File: src/rtl/drum_voice_mixer.sv
// rtl/drum_voice_mixer.sv - sequential gain/mute MAC mixing NUM_CH voices into one saturated sample per frame
module drum_voice_mixer #(
  parameter int NUM_CH    = 4,
  parameter int GAIN_BITS = 8
) (
  input  logic                        mclk,
  input  logic                        rst,
  input  logic                        pblrc,
  input  logic signed [15:0]          ch_sample [NUM_CH],
  input  logic        [GAIN_BITS-1:0] ch_gain   [NUM_CH],
  input  logic        [NUM_CH-1:0]    ch_mute,
  output logic signed [15:0]          mix_out,
  output logic                        mix_valid,
  output logic                        clip,
  output logic                        overrun
);

  localparam int PROD_W = 17 + GAIN_BITS;
  localparam int ACC_W  = PROD_W + $clog2(NUM_CH) + 1;
  localparam int IDX_W  = (NUM_CH > 1) ? $clog2(NUM_CH) : 1;
  localparam int SHIFT  = GAIN_BITS - 1;

  typedef enum logic [1:0] {IDLE, ACC, SAT} state_t;

  state_t state, state_next;

  logic                       pblrc_q;
  logic                       start;
  logic                       last;
  logic [IDX_W-1:0]           idx;
  logic signed [ACC_W-1:0]    acc;
  logic signed [ACC_W-1:0]    acc_next;
  logic signed [ACC_W-1:0]    r;
  logic signed [PROD_W-1:0]   samp_ext;
  logic signed [PROD_W-1:0]   gain_ext;
  logic signed [PROD_W-1:0]   prod;
  logic signed [ACC_W-1:0]    term;
  logic                       sat_hi;
  logic                       sat_lo;
  logic signed [15:0]         sat_val;
  logic                       clip_q;

  logic signed [15:0]         snap_sample [NUM_CH];
  logic [GAIN_BITS-1:0]       snap_gain   [NUM_CH];
  logic [NUM_CH-1:0]          snap_mute;

  // Frame clock is plain data; a rising edge requests one mix.
  always_ff @(posedge mclk) begin
    if (rst) pblrc_q <= 1'b0;
    else     pblrc_q <= pblrc;
  end

  assign start = pblrc & ~pblrc_q;
  assign last  = (idx == IDX_W'(NUM_CH - 1));

  // State register.
  always_ff @(posedge mclk) begin
    if (rst) state <= IDLE;
    else     state <= state_next;
  end

  // Next-state logic: IDLE -> ACC (NUM_CH cycles) -> SAT (result visible) -> IDLE.
  always_comb begin
    state_next = state;
    case (state)
      IDLE:    if (start) state_next = ACC;
      ACC:     if (last)  state_next = SAT;
      SAT:     state_next = IDLE;
      default: state_next = IDLE;
    endcase
  end

  // One shared multiplier: current channel product, accumulation and saturation of the running sum.
  // Saturation is evaluated on acc_next so the final result is registered entering SAT.
  always_comb begin
    samp_ext = $signed({{(PROD_W-16){snap_sample[idx][15]}}, snap_sample[idx]});
    gain_ext = $signed({{(PROD_W-GAIN_BITS){1'b0}}, snap_gain[idx]});
    prod     = samp_ext * gain_ext;
    term     = snap_mute[idx] ? '0 : $signed({{(ACC_W-PROD_W){prod[PROD_W-1]}}, prod});
    acc_next = acc + term;
    r        = acc_next >>> SHIFT;
    sat_hi   = ~r[ACC_W-1] &  (|r[ACC_W-2:15]);
    sat_lo   =  r[ACC_W-1] & ~(&r[ACC_W-2:15]);
    if (sat_hi)      sat_val = 16'sh7FFF;
    else if (sat_lo) sat_val = -16'sh8000;
    else             sat_val = r[15:0];
  end

  // Snapshot, accumulator, held result and sticky overrun flag.
  always_ff @(posedge mclk) begin
    if (rst) begin
      acc       <= '0;
      idx       <= '0;
      mix_out   <= '0;
      clip_q    <= 1'b0;
      overrun   <= 1'b0;
      snap_mute <= '0;
      for (int i = 0; i < NUM_CH; i++) begin
        snap_sample[i] <= '0;
        snap_gain[i]   <= '0;
      end
    end else begin
      if (start && state != IDLE) overrun <= 1'b1;
      case (state)
        IDLE: begin
          if (start) begin
            acc       <= '0;
            idx       <= '0;
            snap_mute <= ch_mute;
            for (int i = 0; i < NUM_CH; i++) begin
              snap_sample[i] <= ch_sample[i];
              snap_gain[i]   <= ch_gain[i];
            end
          end
        end
        ACC: begin
          acc <= acc_next;
          idx <= idx + 1'b1;
          if (last) begin
            mix_out <= sat_val;
            clip_q  <= sat_hi | sat_lo;
          end
        end
        default: ;
      endcase
    end
  end

  // Output strobes are only asserted during the SAT cycle.
  always_comb begin
    mix_valid = (state == SAT);
    clip      = (state == SAT) & clip_q;
  end

endmodule

File: config.mk
export PLATFORM = ihp-sg13g2
export DESIGN_NAME = drum_voice_mixer
export DESIGN_NICKNAME = d
export VERILOG_FILES = /design/src/rtl/drum_voice_mixer.sv
export SDC_FILE = /design/constraint.sdc
export NUM_CORES = 1
export LEC_CHECK = 0
export CORE_AREA = 20 20 368 232
export DETAILED_ROUTE_END_ITERATION = 8
export DIE_AREA = 0 0 388 252
export DONT_BUFFER_PORTS = 1
export RECOVER_POWER = 100
export SLEW_MARGIN = 20
export SYNTH_ARGS = -nofsm -noshare
export SYNTH_HDL_FRONTEND = slang
export SYNTH_SLANG_ARGS = --single-unit
File: constraint.sdc
create_clock -name mclk -period 7.9 [get_ports mclk]
set_clock_uncertainty 0.2 [all_clocks]
set_input_delay 0.79 -clock mclk [delete_from_list [all_inputs] [get_ports mclk]]
set_output_delay 0.79 -clock mclk [all_outputs]
set_load 0.01 [all_outputs]
File: ihp-sg13g2_excerpts/config.mk
# From ihp-sg13g2/config.mk (excerpt)
# A value set with ?= is a default, which the design's own settings replace.
export DONT_USE_CELLS += \
sg13g2_lgcp_1 \
sg13g2_sighold \
sg13g2_slgcp_1 \
sg13g2_dfrbp_2
export IO_PLACER_V ?= Metal2
export IO_PLACER_H ?= Metal3
export CORE_MARGIN ?= 17.5
export PLACE_DENSITY ?= 0.65
export MIN_ROUTING_LAYER    ?= Metal2
export MAX_ROUTING_LAYER    ?= Metal5
File: ihp-sg13g2_excerpts/tech.lef
# From ihp-sg13g2/lef/sg13g2_tech.lef (excerpt)
LAYER Metal2
  TYPE ROUTING ;
  DIRECTION VERTICAL ;
  PITCH 0.48 ;
  WIDTH 0.20 ;
END Metal2
LAYER Metal3
  TYPE ROUTING ;
  DIRECTION HORIZONTAL ;
  PITCH 0.42 ;
  WIDTH 0.20 ;
END Metal3
LAYER Metal4
  TYPE ROUTING ;
  DIRECTION VERTICAL ;
  PITCH 0.48 ;
  WIDTH 0.20 ;
END Metal4
LAYER Metal5
  TYPE ROUTING ;
  DIRECTION HORIZONTAL ;
  PITCH 0.42 ;
  WIDTH 0.20 ;
END Metal5
# From ihp-sg13g2/lef/sg13g2_stdcell.lef (excerpt)
SITE CoreSite
  CLASS CORE ;
  SIZE 0.48 BY 3.78 ;
END CoreSite
File: ihp-sg13g2_excerpts/setRC.tcl
# From ihp-sg13g2/setRC.tcl (excerpt)
# kohm/um and pF/um, for estimates until the routed wires are extracted.
set_layer_rc -layer Metal2 -resistance 2.53519E-03 -capacitance 1.69121E-04
set_layer_rc -layer Metal3 -resistance 1.54329E-03 -capacitance 1.82832E-04
set_layer_rc -layer Metal4 -resistance 6.31424E-04 -capacitance 1.66454E-04
set_layer_rc -layer Metal5 -resistance 6.84051E-04 -capacitance 8.57431E-05
set_wire_rc -signal -resistance 2.07259E-03 -capacitance 1.73072E-04
set_wire_rc -clock -resistance 2.48603E-03 -capacitance 1.44812E-04
File: ihp-sg13g2_excerpts/cells.lib
/* Parts of the Liberty data used for synthesis and timing (excerpt, values as in the source). It
   holds, for a selection of cell families, the type with the most instances after synthesis of run
   1. It also covers part of the worst setup path after synthesis of run 1. Delay tables are given
   for some arcs of that path. Everything else is left out. */
/* ihp-sg13g2/lib/sg13g2_stdcell_typ_1p20V_25C.lib */
library (sg13g2_stdcell_typ_1p20V_25C) {
  delay_model : table_lookup;
  capacitive_load_unit (1,pf);
  leakage_power_unit : "1pW";
  time_unit : "1ns";
  voltage_unit : "1V";
  input_threshold_pct_fall : 50;
  input_threshold_pct_rise : 50;
  nom_temperature : 25;
  nom_voltage : 1.2;
  output_threshold_pct_fall : 50;
  output_threshold_pct_rise : 50;
  slew_lower_threshold_pct_fall : 20;
  slew_lower_threshold_pct_rise : 20;
  slew_upper_threshold_pct_fall : 80;
  slew_upper_threshold_pct_rise : 80;
  operating_conditions (sg13g2_stdcell_typ_1p20V_25C) {
    process : 1;
    temperature : 25;
    voltage : 1.2;
  }
  lu_table_template (TIMING_DELAY_7x7ds1) {
    variable_1 : input_net_transition;
    variable_2 : total_output_net_capacitance;
  }
  cell (sg13g2_a22oi_1) {
    area : 10.8486;
    cell_leakage_power : 138.865;
    pin (Y) {
      direction : "output";
      function : "!((A1*A2)+(B1*B2))";
    }
    pin (A1) {
      direction : "input";
      capacitance : 0.00310361;
    }
    pin (A2) {
      direction : "input";
      capacitance : 0.00309569;
    }
    pin (B1) {
      direction : "input";
      capacitance : 0.00303787;
    }
    pin (B2) {
      direction : "input";
      capacitance : 0.00301539;
    }
  }
  cell (sg13g2_buf_16) {
    area : 45.36;
    pin (X) {
      direction : "output";
      function : "A";
      timing () {
        related_pin : "A";
        timing_sense : positive_unate;
        timing_type : combinational;
        cell_fall (TIMING_DELAY_7x7ds1) {
          index_1 ("0.0186, 0.0966, 0.174, 0.3294, 0.6408, 1.263, 2.5074");
          index_2 ("0.001, 0.3744, 0.624, 1.0368, 1.728, 2.88, 4.8");
          values ( \
            "0.0631229, 0.12956, 0.165312, 0.223308, 0.320019, 0.480939, 0.749005", \
            "0.100157, 0.167888, 0.203552, 0.261638, 0.358405, 0.519348, 0.78702", \
            "0.124746, 0.194519, 0.230303, 0.288416, 0.385101, 0.546034, 0.813954", \
            "0.160312, 0.234926, 0.270804, 0.328902, 0.425571, 0.586231, 0.854067", \
            "0.208986, 0.292811, 0.329244, 0.386726, 0.482565, 0.643289, 0.910704", \
            "0.26891, 0.367907, 0.406347, 0.464199, 0.560185, 0.719694, 0.985989", \
            "0.346639, 0.465055, 0.50836, 0.569306, 0.66554, 0.826143, 1.0922" \
          );
        }
      }
    }
    pin (A) {
      direction : "input";
      capacitance : 0.0170499;
    }
  }
  cell (sg13g2_nand2_1) {
    area : 7.2576;
    cell_leakage_power : 81.2456;
    pin (Y) {
      direction : "output";
      function : "!(A*B)";
    }
    pin (A) {
      direction : "input";
      capacitance : 0.00288593;
    }
    pin (B) {
      direction : "input";
      capacitance : 0.00297812;
    }
  }
  cell (sg13g2_nor2_1) {
    area : 7.2576;
    cell_leakage_power : 82.9235;
    pin (Y) {
      direction : "output";
      function : "!(A+B)";
    }
    pin (A) {
      direction : "input";
      capacitance : 0.00304068;
    }
    pin (B) {
      direction : "input";
      capacitance : 0.00291906;
    }
  }
  cell (sg13g2_nor2_2) {
    area : 10.8864;
    pin (Y) {
      direction : "output";
      function : "!(A+B)";
      timing () {
        related_pin : "B";
        timing_sense : negative_unate;
        timing_type : combinational;
        cell_rise (TIMING_DELAY_7x7ds1) {
          index_1 ("0.0186, 0.0966, 0.174, 0.3294, 0.6408, 1.263, 2.5074");
          index_2 ("0.001, 0.0234, 0.039, 0.0648, 0.108, 0.18, 0.3");
          values ( \
            "0.0310609, 0.0993172, 0.144975, 0.219761, 0.344584, 0.552478, 0.899323", \
            "0.0515849, 0.133242, 0.179925, 0.255235, 0.380412, 0.588677, 0.935714", \
            "0.062146, 0.161613, 0.212425, 0.289809, 0.415365, 0.623506, 0.970105", \
            "0.0767924, 0.204997, 0.266687, 0.354271, 0.486423, 0.696637, 1.04305", \
            "0.0960221, 0.26652, 0.346924, 0.456857, 0.612191, 0.839146, 1.19266", \
            "0.121341, 0.34647, 0.454533, 0.599503, 0.797765, 1.07213, 1.46405", \
            "0.153764, 0.45101, 0.594452, 0.790402, 1.05603, 1.41106, 1.90204" \
          );
        }
      }
    }
    pin (A) {
      direction : "input";
      capacitance : 0.00580332;
    }
    pin (B) {
      direction : "input";
      capacitance : 0.00560432;
    }
  }
  cell (sg13g2_xnor2_1) {
    area : 14.5152;
    cell_leakage_power : 194.767;
    pin (Y) {
      direction : "output";
      function : "!(A^B)";
    }
    pin (A) {
      direction : "input";
      capacitance : 0.00562179;
    }
    pin (B) {
      direction : "input";
      capacitance : 0.00508831;
    }
  }
}
# Yosys cells after proc, flatten, opt, wreduce, memory -nomap -nowiden
# Memory sizes are Yosys's and may differ from the RTL's. A register that Yosys moved wholly into a read port is not among the register bits.
# Index checks and enable logic that the tools add are counted.
[totals] in_bits=103 reg_bits=55 romBits=0 memories=2 latch_bits=0 ramBits=96 word_cells=75
[classes] reduce_logical=10 n_eq_ne=5 shifts=0 n_mux=30 div_mod_pow=0 magnitude_cmp=1 n_addsub=2 n_bitwise=16 multipliers=1
[mem_list] name="snap_sample" words=4 width=16 read_ports=1 rd_clocked_by_memory_dff=1 wr=4 line_no="43" source="logic signed [15:0] snap_sample [NUM_CH];"
[mem_list] name="snap_gain" words=4 width=8 read_ports=1 rd_clocked_by_memory_dff=1 wr=4 line_no="44" source="logic [GAIN_BITS-1:0] snap_gain [NUM_CH];"
[op_table] operator="$mux W16" n=6
[op_table] operator="$mux W28" n=2
[op_table] operator="$pmux W28 S2" n=1
[op_table] operator="$mux W8" n=4
[op_table] operator="$add A28 B28 Y28" n=1
[op_table] operator="$mul A16 B9 Y25" n=1
[op_table] operator="$mux W2" n=7
[op_table] operator="$or A1 B1 Y1" n=9
[op_table] operator="$pmux W2 S2" n=2
[op_table] operator="$reduce_and A2 Y1" n=4
[op_table] operator="$mux W1" n=7
[op_table] operator="$reduce_and A6 Y1" n=1
[op_table] operator="$reduce_or A6 Y1" n=1
[op_table] operator="$and A1 B1 Y1" n=4
[op_table] operator="$eq A2 B2 Y1 const B" n=2
[op_table] operator="$ne A2 B2 Y1 const B" n=2
[op_table] operator="$reduce_bool A2 Y1" n=2
[op_table] operator="$lt A2 B3 Y1 const B" n=1
[op_table] operator="$not A1 Y1" n=3
[op_table] operator="$add A2 B1 Y2 const B" n=1
[op_table] operator="$bmux W1 S2" n=1
[op_table] operator="$eq A2 B1 Y1 const B" n=1
[op_table] operator="$logic_not A2 Y1" n=1
[op_table] operator="$logic_and A1 B1 Y1" n=1

# Logic depth before layout (Yosys ltp)
# Gate-level depths: netlist of run 1.
[logic_depth] depth_word=9 mapped_depth=41

# Least setup slack after synthesis of run 1
# Ideal clock, no wire load.
[synth_timing] path_kind="flip-flop to flip-flop" from="register with a tool-made name" to="register mix_out[11]" setup_ps=122 path_stages_with_launch=37 period_less_slack_ps=4755 arrival_time_ps=4433 path_buffers=11 t_required_ps=7578 path_slack_ps=3145 path_cell_list="dfrbpq_1 -> buf_16 -> buf_16 -> mux4_1 -> buf_8 -> buf_16 -> nand2_1 -> xnor2_1 -> xnor2_1 -> xnor2_1 -> a221oi_1 -> nor4_1 -> xnor2_1 -> o21ai_1 -> buf_4 -> nor2b_2 -> and4_1 -> a221oi_1 -> buf_2 -> o21ai_1 -> mux2_1 -> buf_4 -> or2_1 -> a21oi_1 -> a221oi_1 -> buf_2 -> or4_2 -> and3_2 -> buf_4 -> a21oi_1 -> nand3_1 -> a221oi_1 -> buf_8 -> a21o_1 -> buf_8 -> a221oi_1 -> nor2_2"
[synth_lines] item="end signal: assignment" line_no="120" source="mix_out <= sat_val;"
[synth_lines] item="end: declaration" line_no="12" source="output logic signed [15:0] mix_out,"

# Cells and area after synthesis of run 1, for the excerpt's cell types
[synth_cell_usage] cell="nand2_1" n=241 total_area_um2=1749.1
[synth_cell_usage] cell="xnor2_1" n=171 total_area_um2=2482.1
[synth_cell_usage] cell="a22oi_1" n=165 total_area_um2=1790.0
[synth_cell_usage] cell="nor2_1" n=162 total_area_um2=1175.7
[synth_cell_usage] cell="nor2_2" n=7 total_area_um2=76.2
[synth_cell_usage] cell="buf_16" n=4 total_area_um2=181.4
[synth_cell_usage] cell="other types (35)" n=1428 total_area_um2=21286.5
[synth_cell_usage] cell="all cells" n=2178 total_area_um2=28741.1

# Slew, load and delay along the worst setup path after synthesis of run 1
# Ideal clock, no wire load.
[synth_path_start] path_kind="flip-flop to flip-flop" launch_clk_at_ns=0.0000
[synth_arcs] cell="dfrbpq_1" pins="CLK to Q" edges="rise to rise" in_slew_ns=0.0000 load_pF=0.0173 cell_delay_ns=0.1948 t_out_ns=0.1948
[synth_arcs] cell="buf_16" pins="A to X" edges="rise to rise" in_slew_ns=0.0798 load_pF=0.0850 cell_delay_ns=0.1024 t_out_ns=0.2972
[synth_arcs] cell="buf_16" pins="A to X" edges="rise to rise" in_slew_ns=0.0373 load_pF=0.0983 cell_delay_ns=0.0844 t_out_ns=0.3816
[synth_arcs] cell="mux4_1" pins="S0 to X" edges="rise to fall" in_slew_ns=0.0388 load_pF=0.0084 cell_delay_ns=0.2319 t_out_ns=0.6135
[synth_arcs] cell="buf_8" pins="A to X" edges="fall to fall" in_slew_ns=0.0551 load_pF=0.0289 cell_delay_ns=0.0903 t_out_ns=0.7038
[synth_arcs] cell="buf_16" pins="A to X" edges="fall to fall" in_slew_ns=0.0275 load_pF=0.0341 cell_delay_ns=0.0733 t_out_ns=0.7771
[synth_arcs] cell="nand2_1" pins="A to Y" edges="fall to rise" in_slew_ns=0.0227 load_pF=0.0056 cell_delay_ns=0.0374 t_out_ns=0.8145
[synth_arcs] cell="xnor2_1" pins="A to Y" edges="rise to rise" in_slew_ns=0.0397 load_pF=0.0051 cell_delay_ns=0.0938 t_out_ns=0.9083
[synth_arcs] cell="xnor2_1" pins="B to Y" edges="rise to rise" in_slew_ns=0.0758 load_pF=0.0199 cell_delay_ns=0.1851 t_out_ns=1.0934
[synth_arcs] cell="xnor2_1" pins="A to Y" edges="rise to rise" in_slew_ns=0.1943 load_pF=0.0176 cell_delay_ns=0.2136 t_out_ns=1.3070
[synth_arcs] cell="a221oi_1" pins="B2 to Y" edges="rise to fall" in_slew_ns=0.1847 load_pF=0.0030 cell_delay_ns=0.1129 t_out_ns=1.4199
[synth_arcs] cell="nor4_1" pins="A to Y" edges="fall to rise" in_slew_ns=0.0762 load_pF=0.0051 cell_delay_ns=0.1836 t_out_ns=1.6035
[synth_arcs] cell="(+13 left out)"
[synth_arcs] cell="buf_2" pins="A to X" edges="fall to fall" in_slew_ns=0.0852 load_pF=0.0119 cell_delay_ns=0.1069 t_out_ns=3.1790
[synth_arcs] cell="or4_2" pins="B to X" edges="fall to fall" in_slew_ns=0.0334 load_pF=0.0078 cell_delay_ns=0.2476 t_out_ns=3.4266
[synth_arcs] cell="and3_2" pins="B to X" edges="fall to fall" in_slew_ns=0.0602 load_pF=0.0036 cell_delay_ns=0.1034 t_out_ns=3.5300
[synth_arcs] cell="buf_4" pins="A to X" edges="fall to fall" in_slew_ns=0.0243 load_pF=0.0235 cell_delay_ns=0.0808 t_out_ns=3.6108
[synth_arcs] cell="a21oi_1" pins="A1 to Y" edges="fall to rise" in_slew_ns=0.0329 load_pF=0.0062 cell_delay_ns=0.0825 t_out_ns=3.6932
[synth_arcs] cell="nand3_1" pins="C to Y" edges="rise to fall" in_slew_ns=0.0890 load_pF=0.0030 cell_delay_ns=0.0926 t_out_ns=3.7859
[synth_arcs] cell="a221oi_1" pins="A2 to Y" edges="fall to rise" in_slew_ns=0.0590 load_pF=0.0087 cell_delay_ns=0.2032 t_out_ns=3.9891
[synth_arcs] cell="buf_8" pins="A to X" edges="rise to rise" in_slew_ns=0.1772 load_pF=0.0288 cell_delay_ns=0.1304 t_out_ns=4.1195
[synth_arcs] cell="a21o_1" pins="A2 to X" edges="rise to rise" in_slew_ns=0.0350 load_pF=0.0087 cell_delay_ns=0.1160 t_out_ns=4.2355
[synth_arcs] cell="buf_8" pins="A to X" edges="rise to rise" in_slew_ns=0.0522 load_pF=0.0204 cell_delay_ns=0.0798 t_out_ns=4.3153
[synth_arcs] cell="a221oi_1" pins="B1 to Y" edges="rise to fall" in_slew_ns=0.0253 load_pF=0.0055 cell_delay_ns=0.0674 t_out_ns=4.3828
[synth_arcs] cell="nor2_2" pins="B to Y" edges="fall to rise" in_slew_ns=0.0847 load_pF=0.0014 cell_delay_ns=0.0499 t_out_ns=4.4326
[synth_path_end] arrival_time_ns=4.4326 t_required_ns=7.5778 path_slack_ns=3.1451

==> impl_metrics.py, run 1 <==
metrics = {
    "cts": {
        "hold_buffers": 0,
        "path_clk_slew_ns": 0.02,
        "cts_root_buffer": "buf_16",
        "cts_buffer_depth": 3,
        "cts_setup_buffers": 0,
        "htreeDepth": 5,
        "cts_buffers": 49,
        "clk_latency_ns": 0.29,
        "cts_tree": "done",
        "cts.sinks": 153,
        "cts_resized": 0,
    },
    "timing": {
        "setup_tns_ns": 0,
        "clock.fmax_mhz": 141.0,
        "relSlewSlack_pct": 82.75,
        "tightest_slew_ns": 0.4326,
        "setup_viol": 0,
        "hold_viol": 0,
        "drv_fanout": 1,
        "finalCritPeriodShare_pct": 89.81,
        "maxSlewViolCount": 0,
        "rsz0062_at_grt": "false",
        "fin_crit_ns": 7.095,
    },
    "critical_path": {
        "end_kind": "register",
        "setup.worst_path.start_class": "register",
        "cpLargestDelayFamily": "compound AO/OA/AOI/OAI gates",
        "r2r_cells": 28,
        "slowest_stage": "a221oi_1",
        "path_buf_inv": 4,
        "arrival_ns": 7.05,
        "cp_data_required_time_ns": 7.86,
        "crit_fanout": 8,
        "critPathKind": "reg -> reg",
        "path_common_cell": "o21ai_1",
        "max_stage_delay_ns": 0.46,
        "r2r_slack_ns": 0.81,
        "r2r_end": "mix_out[10]$_SDFFE_PP0P_",
    },
    "synthesis": {
        "ys_seq_area_share_pct": 26.08,
        "ys_types": 41,
        "synth_area_leaders": "dfrbpq_1 (26%), xnor2_1 (8.6%), a22oi_1 (6.2%), nand2_1 (6.1%), o21ai_1 (4.8%)",
        "syn_area_um2": 28750,
        "synth_common_cells": "nand2_1 (241), xnor2_1 (171), a22oi_1 (165), nor2_1 (162), dfrbpq_1 (153)",
        "syn_inst": 2178,
        "yosysWarningCount": 1,
        "synthFlopType": "dfrbpq_1",
        "synth_top_area_share_pct": 26.08,
        "syn_avg_cell_area_um2": 13.20,
        "synth_area_leader_cell": "dfrbpq_1",
        "synth-seq-cells": 153,
        "synth_most_common_cell": "nand2_1",
    },
    "global_routing": {
        "grt_max_degree": 56,
        "overflow": 0,
        "gr-max-usage-layer": "Metal2",
        "use_metal2_pct": 17.76,
        "grt_usage_pct": 7.702,
        "grtUsagemetal4_pct": 0.03391,
        "grt_pass1_vias": 14580,
        "antenna_found_initial": 0,
        "grt_pass1_wl_mm": 93.29,
        "metal3_usage_pct": 13.37,
    },
    "drt": {
        "drt-pass1-iter-count": 5,
        "ant_nets": 0,
        "post_drt_wl_per_cell_um": 25.85,
        "drc": 0,
        "dr_wl_metal4_mm": 1.416,
        "wl_metal3_mm": 27.53,
        "drtIter0Drc": 743,
        "wl_mm": 58.99,
        "metal2Wirelength_mm": 30.05,
        "num_vias": 14700,
        "vias_per_cell": 6.443,
    },
    "final_layout": {
        "nFillCells": 4485,
        "multi_input_area_um2": 17460,
        "diodes": 0,
        "final_cell_area_um2": 30210,
        "register_area_um2": 7495,
        "drive_gt1_share_pct": 3.900,
        "nets": 2380,
        "area_growth_pct": 5.093,
    },
    "pwr": {
        "power.total_mw": 2.782,
        "ir_drop_v": 0.003280,
        "p_leak_nw": 2773,
        "power_per_cell_area_nw_per_um2": 92.09,
    },
    "die": {
        "die-area_um2": 97780,
        "die_h_um": 252,
        "rows": 55,
        "initial_core_util_pct": 39.79,
        "ios": 122,
        "core_area_um2": 72250,
        "tap_cells": 0,
        "die_width_um": 388,
    },
    "run_status": {
        "violations": "max-fanout violations",
        "status": "finished with violations",
    },
    "place": {
        "place_area_um2": 27970,
        "globalplace.congestion": 0.4907,
        "io_buffers": 0,
        "dp.final_hpwl_mm": 47.58,
    },
    "worst_hold_path": {
        "hold_depth": 2,
        "hold_start": "snap_mute[1]$_SDFFE_PP0P_",
        "hp-class": "reg -> reg",
        "min_to": "snap_mute[1]$_SDFFE_PP0P_",
    },
    "flow_run": {
        "drv_cap": 0,
    },
}
-- registers in the layout, summed over array words and instances, names as in the netlist, named ones only --
signal / cells
idx: 2
snap_mute: 4
overrun: 1
state: 2
snap_sample: 64
acc: 28
mix_out: 16
pblrc_q: 1
clip_q: 1
snap_gain: 32
-- cells by family after synthesis --
logic type / after synthesis / synth area share, %
and+or+nand+nor: 758 / 23.02
other: 1 / 0.02525
DFF: 153 / 26.08
AOI/OAI and AO/OA: 590 / 21.63
buffers and inverters: 401 / 13.08
muxes: 49 / 4.760
xor gates and xnor gates: 226 / 11.41
-- placed cells by master, fill, tap and decap left out, types with 42 or more instances in the layout --
cell      count
a21o_1       73
a21oi_1     145
a221oi_1     42
a22oi_1     165
and2_1       45
buf_1       146
buf_16       49
dfrbpq_1    153
inv_1       158
nand2_1     241
nand3_1      51
nand4_1      47
nor2_1      162
o21ai_1     151
tiehi       153
xnor2_1     171
xor2_1       55
-- worst max-delay path by stage --
| stage | startpoint | endpoint | slack (ns) | cells past startpoint |
|---|---|---|---|---|
| after floorplan | register | mix_out[11]$_SDFFE_PP0P_ | 3.15 | 36 |
| after global placement | register | mix_out[10]$_SDFFE_PP0P_ | 1.29 | 28 |
| after detailed placement | register | mix_out[12]$_SDFFE_PP0P_ | 0.93 | 29 |
| after CTS | register | mix_out[12]$_SDFFE_PP0P_ | 0.81 | 29 |
| after global routing | register | mix_out[12]$_SDFFE_PP0P_ | 0.17 | 29 |
| final | register | mix_out[10]$_SDFFE_PP0P_ | 0.81 | 28 |
-- area by class of cell --
cell class              count  area share [%]
tie cells                 153           3.675
inverters                 151           2.721
clock buffers              49           7.357
repair buffers            146           3.507
flip-flops and latches    153           24.81
clock inverters             7          0.1261
multi-input cells        1623           57.80
-- routing by layer --
metal,part of all wire [%],vias to the layer above
Metal4,2.4,0
Metal1,-,7636
Metal3,47,296
Metal5,0,-
Metal2,51,6770
-- per-stage QoR --
| step | hold slack, ns | instances | utilization, % | worst slack [ns] |
|---|---|---|---|---|
| 2_1_floorplan | 0.08343 | 2330 | - | 3.145 |
| 3_3_place_gp | 0.1007 | 2226 | 38.72 | 1.287 |
| 3_5_place_dp | 0.1047 | 2226 | 38.72 | 0.9334 |
| 4_1_cts | 0.1129 | 2282 | 41.85 | 0.8114 |
| 5_1_grt | 0.1282 | 2282 | 41.82 | 0.1668 |
| 6_report | 0.1121 | 2282 | 41.82 | 0.8053 |
-- tightest hold or removal path, cell delays in order, from the launching register on --
cell	delay, ns
dfrbpq_1	0.17
a22oi_1	0.08
inv_1	0.03
-- power breakdown --
group	switching, mW	total (mW)	internal [mW]
clock network	0.345	1.25	0.900
registers	0.0188	1.12	1.10
logic	0.263	0.414	0.151
total	0.626	2.78	2.15
Note: power is estimated with default switching activity, not from simulation.
==> run 2, diff against run 1 <==
- clock period: 7.9 -> 8.5 ns (I/O delays scaled with it)
==> run 2 against run 1 <==
The flow still finishes with violations (max-fanout violations). Die area is the same. Global-route usage grew 0.15 points. Sequential cell count is the same. Register-to-register slack gained 0.50 ns. Critical endpoint is now mix_out[5]$_SDFFE_PP0P_. Largest cell class unchanged. Highest routed layer is now Metal5.
==> impl_metrics.py, run 2 (synthesis gave the netlist of run 1 again) <==
metrics = {
    "drt": {
        "num_vias": 14940,
        "wl_mm": 60.12,
        "vias_per_cell": 6.540,
        "drc": 0,
        "drtIter0Drc": 817,
        "ant_nets": 0,
        "drt-pass1-iter-count": 5,
        "post_drt_wl_per_cell_um": 26.31,
    },
    "critical_path": {
        "cp_data_required_time_ns": 8.46,
        "max_stage_delay_ns": 0.46,
        "arrival_ns": 7.16,
        "r2r_slack_ns": 1.30,
        "critPathKind": "reg -> reg",
        "cpLargestDelayFamily": "compound AO/OA/AOI/OAI gates",
        "setup.worst_path.start_class": "register",
        "path_common_cell": "o21ai_1",
        "slowest_stage": "a221oi_1",
        "path_buf_inv": 4,
        "crit_fanout": 8,
        "end_kind": "register",
    },
    "pwr": {
        "p_seq_share_pct": 40.3,
        "power_per_cell_area_nw_per_um2": 85.42,
        "switching_power_uw": 578.3,
        "pwr-share-clk_pct": 44.6,
        "p_leak_nw": 2766,
        "power_frac_comb_pct": 15.1,
        "p_sw_share_pct": 22.39,
        "ir_drop_v": 0.002379,
        "p_int_mw": 2.002,
    },
    "worst_hold_path": {
        "hp-class": "reg -> reg",
        "hold_start": "acc[7]$_SDFFE_PP0P_",
    },
    "timing": {
        "maxSlewViolCount": 0,
        "hold_viol": 0,
        "clock.fmax_mhz": 139.0,
        "fin_crit_ns": 7.196,
        "setup_tns_ns": 0,
        "rsz0062_at_grt": "false",
        "drv_fanout": 1,
        "tightest_slew_ns": 0.4806,
        "setup_viol": 0,
        "relSlewSlack_pct": 80.83,
        "finalCritPeriodShare_pct": 84.66,
    },
    "cts": {
        "cts_buffer_depth": 3,
        "cts_buffers": 49,
        "cts_root_buffer": "buf_16",
        "cts.sinks": 153,
        "clk_latency_ns": 0.29,
        "cts_resized": 0,
        "htreeDepth": 5,
        "hold_buffers": 0,
        "path_clk_slew_ns": 0.02,
        "cts_setup_buffers": 0,
        "cts_tree": "done",
    },
    "flow_run": {
        "drv_cap": 0,
    },
    "final_layout": {
        "nets": 2383,
        "nFillCells": 4514,
        "diodes": 0,
        "top_regs": "snap_sample x64, snap_gain x32, acc x28",
        "drive_gt1_share_pct": 3.939,
        "area_growth_pct": 5.176,
        "largest_register_ffs": 64,
        "final_common_cell": "nand2_1",
        "final_core_util_pct": 41.85,
        "final_cell_mix": "nand2_1 (241), xnor2_1 (171), a22oi_1 (165)",
        "regMostFlops": "snap_sample",
    },
    "place": {
        "globalplace.congestion": 0.4942,
        "io_buffers": 0,
        "dp.final_hpwl_mm": 48.43,
    },
    "global_routing": {
        "antenna_found_initial": 0,
        "grt_pass1_vias": 14800,
        "grt_usage_pct": 7.853,
        "grt_max_degree": 56,
        "grt_pass1_wl_mm": 95.10,
        "overflow": 0,
    },
    "die": {
        "rows": 55,
        "initial_core_util_pct": 39.79,
        "die_width_um": 388,
        "ios": 122,
        "die-area_um2": 97780,
        "core_area_um2": 72250,
        "tap_cells": 0,
        "die_h_um": 252,
    },
    "run_status": {
        "violations": "max-fanout violations",
        "status": "finished with violations",
    },
}
==> run 2: cell types whose count changed in the layout (fill, tap and decap cells not counted) <==
cell / delta
buf_1: +2
buf_2: +1
==> run 2: final cells by class <==
type,count,area [um^2],area share [%]
tie cells,153,1110,3.673
flip-flops and latches,153,7495,24.79
repair buffers,149,1083,3.583
clock inverters,7,38.10,0.1260
clock buffers,49,2223,7.351
inverters,151,821.9,2.718
multi-input cells,1623,17460,57.76
==> run 2: per-stage QoR <==
| stage | instance area [um^2] | hold WS (ns) | std cells | power [mW] | setup slack [ns] |
|---|---|---|---|---|---|
| after floorplan | 29850 | 0.08343 | 2330 | 1.388 | 3.745 |
| after global placement | 28000 | 0.09810 | 2229 | 1.417 | 1.816 |
| after detailed placement | 28000 | 0.1022 | 2229 | 1.429 | 1.401 |
| after CTS | 30260 | 0.1065 | 2285 | 2.588 | 1.326 |
| after global routing | 30240 | 0.1218 | 2285 | 2.672 | 0.5337 |
| final | 30240 | 0.1071 | 2285 | 2.583 | 1.304 |
==> run 2: worst reg2reg max path: cells and delay by family (launching register included) <==
family,cells,stage delay (ns)
mux,2,0.55
xor+xnor,3,0.63
buf+inv,4,1.10
simple gates,8,1.70
compound gates,11,2.52
flops,1,0.37
==> run 2: power by group through the flow <==
stage / Clock, mW / Combinational (mW) / Sequential [mW]
after global placement: 0 / 0.370 / 1.05
after detailed placement: 0 / 0.381 / 1.05
after global routing: 1.20 / 0.431 / 1.04
final: 1.15 / 0.389 / 1.04
after CTS: 1.16 / 0.384 / 1.04
after floorplan: 0 / 0.350 / 1.04
==> run 2: path summary, 6_finish.rpt <==
kind	to	cells past startpoint
setup reg to reg	mix_out[5]$_SDFFE_PP0P_	28
hold reg to reg	acc[7]$_SDFFE_PP0P_	2
setup / recovery	mix_out[5]$_SDFFE_PP0P_	28
hold / removal	acc[7]$_SDFFE_PP0P_	2
==> run 2: per-layer routing <==
| layer | global-route usage (%) | vias to the layer above | wire length, um |
|---|---|---|---|
| Metal5 | 0 | - | 55 |
| Metal4 | 0.1314 | 8 | 1986 |
| Metal1 | - | 7636 | - |
| Metal2 | 18.32 | 6860 | 30440 |
| Metal3 | 13.38 | 439 | 27640 |
